==> src/rtl/btb_pkg.sv <==
// Shared widths, payload types and controller state for the BTB access controller.
package btb_pkg;

  localparam int unsigned BTB_IDX_W     = 4;
  localparam int unsigned BTB_TAG_W     = 8;
  localparam int unsigned BTB_TGT_W     = 16;
  localparam int unsigned BTB_UPD_DEPTH = 2;

  typedef struct packed {
    logic                 valid;
    logic [BTB_TAG_W-1:0] tag;
    logic [BTB_TGT_W-1:0] tgt;
  } btb_entry_t;

  typedef struct packed {
    logic [BTB_IDX_W-1:0] idx;
    logic [BTB_TAG_W-1:0] tag;
    logic [BTB_TGT_W-1:0] tgt;
  } btb_upd_t;

  typedef enum logic {
    FLUSH = 1'b0,
    IDLE  = 1'b1
  } btb_ctrl_state_t;

endpackage

==> src/rtl/btb_ctrl_if.sv <==
// Lookup, update and entry-RAM signal bundle between the pipeline, the controller and the BTB RAM.
interface btb_ctrl_if #(
  parameter int unsigned IDX_W = btb_pkg::BTB_IDX_W,
  parameter int unsigned TAG_W = btb_pkg::BTB_TAG_W,
  parameter int unsigned TGT_W = btb_pkg::BTB_TGT_W
);

  logic             lk_req;
  logic [IDX_W-1:0] lk_idx;
  logic             lk_gnt;
  logic             lk_rvalid;

  logic             upd_valid;
  logic [IDX_W-1:0] upd_idx;
  logic [TAG_W-1:0] upd_tag;
  logic [TGT_W-1:0] upd_tgt;
  logic             upd_ready;

  logic                   ram_en;
  logic                   ram_we;
  logic [IDX_W-1:0]       ram_addr;
  logic [TAG_W+TGT_W:0]   ram_wdata;

  modport slave (
    input  lk_req, lk_idx, upd_valid, upd_idx, upd_tag, upd_tgt,
    output lk_gnt, lk_rvalid, upd_ready, ram_en, ram_we, ram_addr, ram_wdata
  );

  modport master (
    output lk_req, lk_idx, upd_valid, upd_idx, upd_tag, upd_tgt,
    input  lk_gnt, lk_rvalid, upd_ready, ram_en, ram_we, ram_addr, ram_wdata
  );

endinterface

==> src/rtl/btb_upd_fifo.sv <==
// Small synchronous FIFO holding resolved-branch updates until the entry RAM port is free.
module btb_upd_fifo
  import btb_pkg::*;
#(
  parameter type          T     = btb_upd_t,
  parameter int unsigned  DEPTH = BTB_UPD_DEPTH,
  localparam int unsigned PTR_W = $clog2(DEPTH),
  localparam int unsigned CNT_W = PTR_W + 1
) (
  input  logic             clk,
  input  logic             rst,
  input  logic             clear,
  input  logic             push,
  input  logic             pop,
  input  T                 din,
  output T                 dout,
  output logic             full,
  output logic             empty,
  output logic [CNT_W-1:0] count
);

  T                 mem_q [DEPTH];
  T                 mem_d [DEPTH];
  logic [PTR_W-1:0] head_q, head_d;
  logic [PTR_W-1:0] tail_q, tail_d;
  logic [CNT_W-1:0] count_q, count_d;
  logic             push_ok;
  logic             pop_ok;

  assign full    = (count_q == CNT_W'(DEPTH));
  assign empty   = (count_q == '0);
  assign count   = count_q;
  assign dout    = mem_q[head_q];
  assign push_ok = push && !full;
  assign pop_ok  = pop && !empty;

  // Pointers wrap naturally because DEPTH is a power of two.
  always_comb begin
    mem_d   = mem_q;
    head_d  = head_q;
    tail_d  = tail_q;
    count_d = count_q;
    if (clear) begin
      head_d  = '0;
      tail_d  = '0;
      count_d = '0;
    end else begin
      if (push_ok) begin
        mem_d[tail_q] = din;
        tail_d        = tail_q + PTR_W'(1);
      end
      if (pop_ok) begin
        head_d = head_q + PTR_W'(1);
      end
      if (push_ok && !pop_ok) begin
        count_d = count_q + CNT_W'(1);
      end else if (!push_ok && pop_ok) begin
        count_d = count_q - CNT_W'(1);
      end
    end
  end

  always_ff @(posedge clk) begin
    if (rst) begin
      mem_q   <= '{default: '0};
      head_q  <= '0;
      tail_q  <= '0;
      count_q <= '0;
    end else begin
      mem_q   <= mem_d;
      head_q  <= head_d;
      tail_q  <= tail_d;
      count_q <= count_d;
    end
  end

endmodule

==> src/rtl/btb_ctrl.sv <==
// BTB entry-RAM scheduler: fetch lookups, queued EX updates and a full-table invalidate sweep.
// Optional event counters are built when BTB_CTRL_STATS_EN is defined.
module btb_ctrl
  import btb_pkg::*;
#(
  parameter int unsigned IDX_W     = BTB_IDX_W,
  parameter int unsigned TAG_W     = BTB_TAG_W,
  parameter int unsigned TGT_W     = BTB_TGT_W,
  parameter int unsigned UPD_DEPTH = BTB_UPD_DEPTH
) (
  input  logic        clk,
  input  logic        rst,
  input  logic        btb_en,
  input  logic        flush_req,
  output logic        flush_busy,
  btb_ctrl_if.slave   bus
`ifdef BTB_CTRL_STATS_EN
  ,
  output logic [31:0] stat_lk_gnt,
  output logic [31:0] stat_lk_deny,
  output logic [31:0] stat_upd_wr
`endif
);

  localparam int unsigned CNT_W = $clog2(UPD_DEPTH) + 1;

  typedef struct packed {
    logic             valid;
    logic [TAG_W-1:0] tag;
    logic [TGT_W-1:0] tgt;
  } entry_t;

  typedef struct packed {
    logic [IDX_W-1:0] idx;
    logic [TAG_W-1:0] tag;
    logic [TGT_W-1:0] tgt;
  } upd_t;

  btb_ctrl_state_t  state_q, state_d;
  logic [IDX_W-1:0] cnt_q, cnt_d;
  logic             lk_rvalid_q, lk_rvalid_d;

  logic             ram_en_c;
  logic             ram_we_c;
  logic [IDX_W-1:0] ram_addr_c;
  entry_t           ram_wdata_c;
  logic             lk_gnt_c;
  logic             upd_ready_c;
  logic             lk_want;

  upd_t             fifo_din;
  upd_t             fifo_head;
  logic             fifo_push;
  logic             fifo_pop;
  logic             fifo_clear;
  logic             fifo_full;
  logic             fifo_empty;
  logic [CNT_W-1:0] fifo_count;

  assign lk_want  = bus.lk_req && btb_en;
  assign fifo_din = '{idx: bus.upd_idx, tag: bus.upd_tag, tgt: bus.upd_tgt};

  btb_upd_fifo #(
    .T     (upd_t),
    .DEPTH (UPD_DEPTH)
  ) u_upd_fifo (
    .clk   (clk),
    .rst   (rst),
    .clear (fifo_clear),
    .push  (fifo_push),
    .pop   (fifo_pop),
    .din   (fifo_din),
    .dout  (fifo_head),
    .full  (fifo_full),
    .empty (fifo_empty),
    .count (fifo_count)
  );

  // Port arbitration: a full queue beats lookups so updates cannot starve.
  always_comb begin
    state_d     = state_q;
    cnt_d       = cnt_q;
    ram_en_c    = 1'b0;
    ram_we_c    = 1'b0;
    ram_addr_c  = '0;
    ram_wdata_c = '0;
    lk_gnt_c    = 1'b0;
    upd_ready_c = 1'b0;
    fifo_push   = 1'b0;
    fifo_pop    = 1'b0;
    fifo_clear  = 1'b0;
    if (!rst) begin
      unique case (state_q)
        FLUSH: begin
          ram_en_c   = 1'b1;
          ram_we_c   = 1'b1;
          ram_addr_c = cnt_q;
          cnt_d      = cnt_q + IDX_W'(1);
          if (cnt_q == {IDX_W{1'b1}}) begin
            state_d = IDLE;
          end
        end
        IDLE: begin
          if (flush_req) begin
            state_d    = FLUSH;
            cnt_d      = '0;
            fifo_clear = 1'b1;
          end else begin
            upd_ready_c = (fifo_count < CNT_W'(UPD_DEPTH));
            // With the BTB disabled updates are acknowledged but dropped.
            fifo_push   = bus.upd_valid && upd_ready_c && btb_en;
            if (fifo_full || (!lk_want && !fifo_empty)) begin
              ram_en_c    = 1'b1;
              ram_we_c    = 1'b1;
              ram_addr_c  = fifo_head.idx;
              ram_wdata_c = '{valid: 1'b1, tag: fifo_head.tag, tgt: fifo_head.tgt};
              fifo_pop    = 1'b1;
            end else if (lk_want) begin
              ram_en_c   = 1'b1;
              ram_addr_c = bus.lk_idx;
              lk_gnt_c   = 1'b1;
            end
          end
        end
        default: ;
      endcase
    end
  end

  assign lk_rvalid_d = lk_gnt_c;

  always_ff @(posedge clk) begin
    if (rst) begin
      state_q     <= FLUSH;
      cnt_q       <= '0;
      lk_rvalid_q <= 1'b0;
    end else begin
      state_q     <= state_d;
      cnt_q       <= cnt_d;
      lk_rvalid_q <= lk_rvalid_d;
    end
  end

  assign flush_busy    = rst || (state_q == FLUSH);
  assign bus.lk_gnt    = lk_gnt_c;
  assign bus.lk_rvalid = lk_rvalid_q && !rst;
  assign bus.upd_ready = upd_ready_c;
  assign bus.ram_en    = ram_en_c;
  assign bus.ram_we    = ram_we_c;
  assign bus.ram_addr  = ram_addr_c;
  assign bus.ram_wdata = ram_wdata_c;

`ifdef BTB_CTRL_STATS_EN
  logic [31:0] st_gnt_q, st_gnt_d;
  logic [31:0] st_deny_q, st_deny_d;
  logic [31:0] st_wr_q, st_wr_d;

  // Saturating event counters; only rst clears them.
  always_comb begin
    st_gnt_d  = st_gnt_q;
    st_deny_d = st_deny_q;
    st_wr_d   = st_wr_q;
    if (lk_gnt_c && (st_gnt_q != '1)) begin
      st_gnt_d = st_gnt_q + 32'd1;
    end
    if (lk_want && !lk_gnt_c && (st_deny_q != '1)) begin
      st_deny_d = st_deny_q + 32'd1;
    end
    if (fifo_pop && (st_wr_q != '1)) begin
      st_wr_d = st_wr_q + 32'd1;
    end
  end

  always_ff @(posedge clk) begin
    if (rst) begin
      st_gnt_q  <= '0;
      st_deny_q <= '0;
      st_wr_q   <= '0;
    end else begin
      st_gnt_q  <= st_gnt_d;
      st_deny_q <= st_deny_d;
      st_wr_q   <= st_wr_d;
    end
  end

  assign stat_lk_gnt  = st_gnt_q;
  assign stat_lk_deny = st_deny_q;
  assign stat_upd_wr  = st_wr_q;
`endif

endmodule

==> src/flat_wrapper.sv <==
// flat-port wrapper written by rule: the top's interface ports become plain ports
module btb_ctrl_flat import btb_pkg::*;
#(
  parameter int unsigned IDX_W     = BTB_IDX_W,
  parameter int unsigned TAG_W     = BTB_TAG_W,
  parameter int unsigned TGT_W     = BTB_TGT_W,
  parameter int unsigned UPD_DEPTH = BTB_UPD_DEPTH
)
  (clk, rst, btb_en, flush_req, flush_busy, bus_lk_req, bus_lk_idx, bus_upd_valid, bus_upd_idx, bus_upd_tag, bus_upd_tgt, bus_lk_gnt, bus_lk_rvalid, bus_upd_ready, bus_ram_en, bus_ram_we, bus_ram_addr, bus_ram_wdata);
  btb_ctrl_if #(.IDX_W(IDX_W), .TAG_W(TAG_W), .TGT_W(TGT_W)) bus_i ();
  input  logic clk;
  input  logic rst;
  input  logic btb_en;
  input  logic flush_req;
  output logic flush_busy;
  input wire logic [$bits(bus_i.lk_req)-1:0] bus_lk_req;
  input wire logic [$bits(bus_i.lk_idx)-1:0] bus_lk_idx;
  input wire logic [$bits(bus_i.upd_valid)-1:0] bus_upd_valid;
  input wire logic [$bits(bus_i.upd_idx)-1:0] bus_upd_idx;
  input wire logic [$bits(bus_i.upd_tag)-1:0] bus_upd_tag;
  input wire logic [$bits(bus_i.upd_tgt)-1:0] bus_upd_tgt;
  output wire logic [$bits(bus_i.lk_gnt)-1:0] bus_lk_gnt;
  output wire logic [$bits(bus_i.lk_rvalid)-1:0] bus_lk_rvalid;
  output wire logic [$bits(bus_i.upd_ready)-1:0] bus_upd_ready;
  output wire logic [$bits(bus_i.ram_en)-1:0] bus_ram_en;
  output wire logic [$bits(bus_i.ram_we)-1:0] bus_ram_we;
  output wire logic [$bits(bus_i.ram_addr)-1:0] bus_ram_addr;
  output wire logic [$bits(bus_i.ram_wdata)-1:0] bus_ram_wdata;
  assign bus_i.lk_req = bus_lk_req;
  assign bus_i.lk_idx = bus_lk_idx;
  assign bus_i.upd_valid = bus_upd_valid;
  assign bus_i.upd_idx = bus_upd_idx;
  assign bus_i.upd_tag = bus_upd_tag;
  assign bus_i.upd_tgt = bus_upd_tgt;
  assign bus_lk_gnt = bus_i.lk_gnt;
  assign bus_lk_rvalid = bus_i.lk_rvalid;
  assign bus_upd_ready = bus_i.upd_ready;
  assign bus_ram_en = bus_i.ram_en;
  assign bus_ram_we = bus_i.ram_we;
  assign bus_ram_addr = bus_i.ram_addr;
  assign bus_ram_wdata = bus_i.ram_wdata;
  btb_ctrl #(.IDX_W(IDX_W), .TAG_W(TAG_W), .TGT_W(TGT_W), .UPD_DEPTH(UPD_DEPTH)) u_core (.clk(clk), .rst(rst), .btb_en(btb_en), .flush_req(flush_req), .flush_busy(flush_busy), .bus(bus_i));
endmodule
==> config.mk <==
export PLATFORM = asap7
export DESIGN_NAME = btb_ctrl_flat
export DESIGN_NICKNAME = d
export VERILOG_FILES = /design/src/rtl/btb_pkg.sv /design/src/rtl/btb_ctrl_if.sv /design/src/rtl/btb_upd_fifo.sv /design/src/rtl/btb_ctrl.sv /design/src/flat_wrapper.sv
export SDC_FILE = /design/constraint.sdc
export NUM_CORES = 1
export LEC_CHECK = 0
export ABC_CLOCK_PERIOD_IN_PS = 490
export BUFFER_PORTS_ARGS = -buffer_cell BUFx2_ASAP7_75t_R
export CAP_MARGIN = 40
export CELL_PAD_IN_SITES_DETAIL_PLACEMENT = 0
export CELL_PAD_IN_SITES_GLOBAL_PLACEMENT = 1
export CORE_MARGIN = 1.2
export CORE_UTILIZATION = 40
export CORNER = BC
export CTS_CLUSTER_DIAMETER = 25
export DETAILED_ROUTE_END_ITERATION = 10
export PLACE_DENSITY = 0.75
export SLEW_MARGIN = 20
export SYNTH_ARGS = -nofsm -noshare
export SYNTH_HDL_FRONTEND = slang
export SYNTH_SLANG_ARGS = --single-unit
==> constraint.sdc <==
# times in ps, capacitances in fF
create_clock -name clk -period 490 [get_ports clk]
set_input_delay 73.5 -clock clk [delete_from_list [all_inputs] [get_ports clk]]
set_output_delay 73.5 -clock clk [all_outputs]
set_load 2 [all_outputs]
==> results.md, run 1 <==
- Critical Path Source Type: flop
- Initial core utilization: 0.416
- Max-cap violations: 0
- Final setup vio count: 0
- Setup slack, reg-to-reg: between 200 and 250 ps
- Clk sinks: 66
- Worst-path fanout max: 27
- Predominant post-synthesis flop cell: DFFHQNx1
- Setup TNS: 0 ps
- Hold Buf Count CTS: 0
- Synthesized net count: just under 400
- DRC: 0
- Row count: 39
- Port buffer count: between 70 and 80
- Post-synth top area share: 0.406
- Largest net degree at the start of global routing: 37
- Drt total wl: 888 um
- Max frequency: 2.66 GHz
- Actual slew at the worst max-slew pin: 152 ps
- DP Worst Slack: 151 ps
- Status: finished, final reports clean
- First-pass GRT wire length: roughly 1.4 mm
- Fin. Hold Viols: 0
- DIE HEIGHT: between 10 and 15 um
- Post-CTS sizing: 0
- Placed Instances: roughly 480
- Filler cell count: about 600
- Fin Hold WS: approximately 38 ps
- Cell count after synthesis: between 300 and 400
- Worst skew pair latency: 46 ps
- DRT Pass-1 Iters: 4
- Cell area after layout: 54.8 um^2
- WL/cell: 1.78 um
- Synth cell types: 25
- Worst Hold Class: flop to flop
- Mean Syn Cell Area: approximately 0.13 um^2
- Net total in the final layout: 453
- DRT iter0 DRCs: 148
- Register area: 19.2 um^2
- CTS max path bufs: 2
- Final number of max-transition violations: 0
- Area growth from synthesis to layout: 15.8%
- #FFs+latches synth: 66
- Clock transition at path regs: ~16 ps
- Vias in the first global route: ~3200
- GRT Util Overall: 0.0624
- Leakage: approximately 37 nW
- Final Total Pwr: ~410 uW
- Post-layout min period: ~380 ps
- Placed inst area: 52.7 um^2
- GRT Residual Overflow: 0
- Ys Warns: 1
- Ratio of cells with drive above 1 in the final layout: 0.467
- Ports: 73
- Worst EP arrival: 303 ps
- Worst IR Drop VDD: approximately 2500 uV
- Final core occ: 0.482
- Root buffer cell: BUFx4
- Clock Skew: between 2 and 3 ps
- CTS tree: built
- RSZ-0062 raised after global routing: no
- Mapped Area: around 47 um^2
- Post-DP HPWL: about 620 um
- Core area: around 110 um^2
- # diodes: 0
- Setup ws final: around 110 ps
- Sequential-to-total area share from yosys stat: 0.406
- Final cell count without fillers: between 400 and 500
- Via count: roughly 3300
- # H-tree levels: 3
- CP required: approximately 420 ps
- Worst setup path category: flop to output pin
- Die Wd: roughly 13 um
- Worst slew margin: 0.524
- Async set-reset flop share out of synthesis: 0
- Leading area contributor after synthesis: DFFHQNx1
- Via/cell ratio: between 6 and 7
- CTS Buf Count: 9
- Commonest cells in the synthesized netlist: NAND2x1, OA211x2, DFFHQNx1, INVx1, BUFx2
- Remaining antenna violation count: 0
- CP Capture Type: output pin
- Synth top area cells: DFFHQNx1, OA211x2, NAND2x1
- PD cells: 7400 nW/um^2
- Footprint of the multi-input gates: 23.4 um^2
- Most frequent cell after synthesis: NAND2x1
- Postcts setup bufs: 0
- Die ar.: approximately 180 um^2
- Crit share post-route: 0.768
- Placer Congestion: 0.517
cell families after synthesis:
family,after synthesis,synth area share
flip-flops,66,0.406
AO/OA/AOI/OAI,106,0.259
XOR/XNOR,2,0.00677
buffers and inverters,66,0.100
AND/OR/NAND/NOR,120,0.228
registers in the layout, summed over array words and instances, names as in the netlist:
| signal | cells |
|---|---|
| u_core.u_upd_fifo.count | 2 |
| u_core.u_upd_fifo.head_q | 1 |
| u_core.u_upd_fifo.tail_q | 1 |
| u_core.state_q | 1 |
| u_core.cnt_q | 4 |
| u_core.u_upd_fifo.mem_q | 56 |
| u_core.lk_rvalid_q | 1 |
placed cells by master (no fill, tap or decap), types with 2 or more instances in the layout:
master,n
AND3x1,4
AO32x1,7
OA21x2,5
BUFx4,9
AND2x2,8
XNOR2x2,2
OA211x2,84
BUFx16f,2
BUFx12,3
OR3x2,2
NAND2x1,92
OR3x1,3
AND4x1,2
BUFx3,2
NOR2x1,3
INVx3,2
NAND3x1,2
DFFHQNx1,66
AO21x1,5
OAI21x1,2
INVx1,33
AOI21x1,2
BUFx2,73
power by group:
group	internal [mW]	switching, mW
Sequential	0.203	0.000808
Clock	0.108	0.0748
Combinational	0.00934	0.00975
Total	0.320	0.0854
cell type report:
cell class | count | area share
timing repair buffer | 77 | 0.115
multi-input combinational | 228 | 0.427
tap | 78 | 0.0415
sequential | 66 | 0.351
inverter | 33 | 0.0263
clock inverter | 2 | 0.00266
clock buffer | 14 | 0.0367
path summary, 6_finish.rpt:
path | from | cells past startpoint | end
setup / recovery | u_core.state_q$_SDFF_PP0_ | 4 | bus_ram_wdata[15]
hold / removal | u_core.cnt_q[3]$_SDFFE_PP0P_ | 1 | u_core.cnt_q[3]$_SDFFE_PP0P_
setup reg to reg | u_core.state_q$_SDFF_PP0_ | 5 | u_core.u_upd_fifo.mem_q[10]$_SDFFE_PP0P_
hold reg to reg | u_core.cnt_q[3]$_SDFFE_PP0P_ | 1 | u_core.cnt_q[3]$_SDFFE_PP0P_
layer usage:
| layer | vias to the layer above | wire, um | track usage |
|---|---|---|---|
| M1 | 1353 | - | - |
| M2 | 1724 | 361 | 0.143 |
| M3 | 183 | 392 | 0.109 |
| M4 | 55 | 88 | 0.0304 |
| M5 | 0 | 45 | 0.0262 |
| M6 | 0 | 0 | 0 |
| M7 | - | 0 | 0 |
critical path, stage by stage (launching register included):
cell	delay (ps)
DFFHQNx1	72
NOR3x1	50
OA211x2	69
OA211x2	41
BUFx2	16
Power figures use the tool's default switching activity.
==> inputs of run 2 (changes only) <==
--- a/config.mk
+++ b/config.mk
@@ -5,17 +5,17 @@
 export SDC_FILE = /design/constraint.sdc
 export NUM_CORES = 1
 export LEC_CHECK = 0
-export ABC_CLOCK_PERIOD_IN_PS = 490
+export ABC_CLOCK_PERIOD_IN_PS = 330
 export BUFFER_PORTS_ARGS = -buffer_cell BUFx2_ASAP7_75t_R
 export CAP_MARGIN = 40
 export CELL_PAD_IN_SITES_DETAIL_PLACEMENT = 0
 export CELL_PAD_IN_SITES_GLOBAL_PLACEMENT = 1
 export CORE_MARGIN = 1.2
-export CORE_UTILIZATION = 40
+export CORE_UTILIZATION = 39
 export CORNER = BC
 export CTS_CLUSTER_DIAMETER = 25
 export DETAILED_ROUTE_END_ITERATION = 10
-export PLACE_DENSITY = 0.75
+export PLACE_DENSITY = 0.76
 export SLEW_MARGIN = 20
 export SYNTH_ARGS = -nofsm -noshare
 export SYNTH_HDL_FRONTEND = slang
==> constraint.sdc (replaced) <==
# times in ps, capacitances in fF
create_clock -name clk -period 330 [get_ports clk]
set_input_delay 49.5 -clock clk [delete_from_list [all_inputs] [get_ports clk]]
set_output_delay 49.5 -clock clk [all_outputs]
set_load 2 [all_outputs]
==> results.md, run 2 (synthesis results as in run 1) <==
- Worst skew pair latency: 46 ps (about the same)
- Slowest CP cell: DFFHQNx1 (unchanged)
- Comb pwr share: 0.046 (was 0.047)
- CP required: 281 ps (was 417 ps)
- Leakage: 36.3 nW (was 36.8 nW)
- Clk sinks: 66 (unchanged)
- Reg2reg end: u_core.u_upd_fifo.mem_q[22]$_SDFFE_PP0P_ (was u_core.u_upd_fifo.mem_q[10]$_SDFFE_PP0P_)
- Clock transition at path regs: 17 ps (was 16 ps)
- Postcts setup bufs: 0 (unchanged)
- Final core occ: 0.465 (was 0.482)
- Setup TNS: 0 ps (unchanged)
- Switching pwr: 128 uW (was 85.4 uW)
- DRC: 0 (unchanged)
- Via count: 3395 (was 3315)
- Clock Skew: 2.23 ps (was 2.52 ps)
- CP Capture Type: output pin (unchanged)
- Worst Hold Class: input pin to flop (was flop to flop)
- CTS Buf Count: 9 (unchanged)
- Final number of max-transition violations: 0 (unchanged)
- CP max stage delay: 71 ps (was 72 ps)
- DRT iter0 DRCs: 68 (was 148)
- Ports: 73 (unchanged)
- Worst EP arrival: 256 ps (was 303 ps)
- Worst slew margin: 0.752 (was 0.524)
- DIE HEIGHT: 13.4 um (was 13.3 um)
- # diodes: 0 (unchanged)
- Largest net degree at the start of global routing: 31 (was 37)
- Worst IR Drop VDD: 5270 uV (was 2520 uV)
- Post-CTS sizing: 0 (unchanged)
- Die ar.: 180 um^2 (was 176 um^2)
- Row count: 40 (was 39)
- Actual slew at the worst max-slew pin: 79.4 ps (was 152 ps)
- Worst setup path category: flop to output pin (unchanged)
- Critical Path Source Type: flop (unchanged)
- Hold Buf Count CTS: 0 (unchanged)
- Cell mode on critical path: OA211x2 (unchanged)
- Most common library cell in the layout ignoring fill and taps: NAND2x1 (unchanged)
- CTS tree: built (unchanged)
- PD cells: 11500 nW/um^2 (was 7400 nW/um^2)
- Max frequency: 3.27 GHz
- Area growth from synthesis to layout: 16.2% (was 15.8%)
- Final setup vio count: 0 (unchanged)
- Filler cell count: 643 (was 612)
- GRT Residual Overflow: 0 (unchanged)
- First-pass GRT wire length: 1.45 mm (about the same)
- Max reg flops: 56 (unchanged)
- CTS max path bufs: 2 (unchanged)
- GRT Util Overall: 0.0621 (was 0.0624)
- DRT Pass-1 Iters: 4 (unchanged)
- Root buffer cell: BUFx4 (unchanged)
- Largest register by flop count: u_core.u_upd_fifo.mem_q (unchanged)
- WL/cell: 1.81 um (was 1.78 um)
- Switching part of the total power: 0.201 (was 0.211)
- Hold Crit Depth: 2 (was 1)
- Final cell count without fillers: 504 (was 498)
- Post-layout min period: between 300 and 400 ps
- Final Total Pwr: 635 uW (was 406 uW)
- Reg-to-Reg Start: u_core.state_q$_SDFF_PP0_ (unchanged)
- Max-cap violations: 0 (unchanged)
- Worst-path fanout max: 27 (unchanged)
- Hold Path Sink: u_core.u_upd_fifo.mem_q[14]$_SDFFE_PP0P_ (was u_core.cnt_q[3]$_SDFFE_PP0P_)
- Crit share post-route: 0.926
- Sequential Power Share: 0.477 (was 0.503)
- Initial core utilization: 0.400 (was 0.416)
- Via/cell ratio: 6.74 (was 6.66)
- Setup slack, reg-to-reg: 90 ps (was 236 ps)
- Die Wd: 13.4 um (was 13.3 um)
- CP cell instances: NOR3x1 -> OA211x2 -> OA211x2 -> BUFx2 (unchanged)
- Drt total wl: 912 um (was 888 um)
- Hold Startpoint: bus_upd_tgt[14] (was u_core.cnt_q[3]$_SDFFE_PP0P_)
- Post-DP HPWL: 631 um (was 620 um)
- Clk pwr share: 0.477 (was 0.450)
- Fin. Hold Viols: 0 (unchanged)
- Placer Congestion: 0.515 (was 0.517)
- Status: finished, final reports clean (unchanged)
- Power Internal: 507 uW (was 320 uW)
- RSZ-0062 raised after global routing: no (unchanged)
- Most frequent cells in the layout: NAND2x1, OA211x2, BUFx2, DFFHQNx1, INVx1 (unchanged)
- Ratio of cells with drive above 1 in the final layout: 0.472 (was 0.467)
- Vias in the first global route: 3050 (was 3177)
- Port buffer count: 72 (unchanged)
- Placed Instances: 488 (was 482)
- Core area: 118 um^2 (was 114 um^2)
- Net total in the final layout: 457 (was 453)
- Remaining antenna violation count: 0 (unchanged)
- R2r worst-path depth: 5 (unchanged)
- # H-tree levels: 3 (unchanged)
-- run 2: changes by cell type in the layout (fill, tap and decap cells not counted) --
cell	before	now
BUFx6f	0	2
BUFx16f	2	0
BUFx4f	1	0
BUFx12	3	4
BUFx3	2	7
INVx3	2	1
-- run 2: worst max path at each step --
stage	startpoint	endpoint	slack (ps)	depth (start not counted)
2_1_floorplan	rst	bus_ram_wdata[10]	105	6
3_3_place_gp	rst	bus_ram_wdata[14]	80	5
3_5_place_dp	rst	bus_ram_wdata[14]	77	5
4_1_cts	u_core.state_q$_SDFF_PP0_	bus_ram_wdata[14]	26	4
5_1_grt	u_core.state_q$_SDFF_PP0_	bus_ram_wdata[10]	14	4
6_report	u_core.state_q$_SDFF_PP0_	bus_ram_wdata[10]	24	4
-- run 2: routing by layer --
| metal | GRT usage | routed length, um | up-vias |
|---|---|---|---|
| M1 | - | - | 1361 |
| M2 | 0.151 | 394 | 1807 |
| M4 | 0.0257 | 88 | 45 |
| M5 | 0.0294 | 45 | 0 |
| M6 | 0 | 0 | 0 |
| M3 | 0.102 | 383 | 182 |
| M7 | 0 | 0 | - |
-- run 2: critical path, delay by kind of cell, from the launching register on --
| family | cells | cell delay (ps) |
|---|---|---|
| flip-flops | 1 | 71 |
| buffers and inverters | 1 | 16 |
| AND/OR/NAND/NOR | 1 | 19 |
| AO/OA/AOI/OAI | 2 | 96 |
-- run 2: final cells by class --
| cell class | instances | area [um^2] | area share |
|---|---|---|---|
| Sequential cell | 66 | 19.2 | 0.350 |
| Clock buffer | 15 | 2.36 | 0.0429 |
| Tap cell | 80 | 2.33 | 0.0424 |
| Inverter | 33 | 1.44 | 0.0262 |
| Clock inverter | 1 | 0.0729 | 0.00133 |
| Multi-Input combinational cell | 228 | 23.4 | 0.425 |
| Timing Repair Buffer | 81 | 6.15 | 0.112 |
-- run 2: per-stage QoR --
stage	setup WS, ps	instance area, um^2	hold WS, ps
final	24.4	55.0	22.9
after CTS	25.8	55.0	22.0
after floorplan	105	47.4	35.4
after detailed placement	76.9	52.6	37.0
after global routing	14.0	55.0	19.7
after global placement	79.7	52.6	36.8
-- run 2: power by group through the flow --
stage	combinational, mW	clock [mW]	sequential (mW)
4_1_cts	0.0291	0.305	0.303
5_1_grt	0.0305	0.314	0.302
3_5_place_dp	0.0290	0	0.314
3_3_place_gp	0.0290	0	0.314
6_report	0.0291	0.303	0.303
2_1_floorplan	0.0145	0	0.314
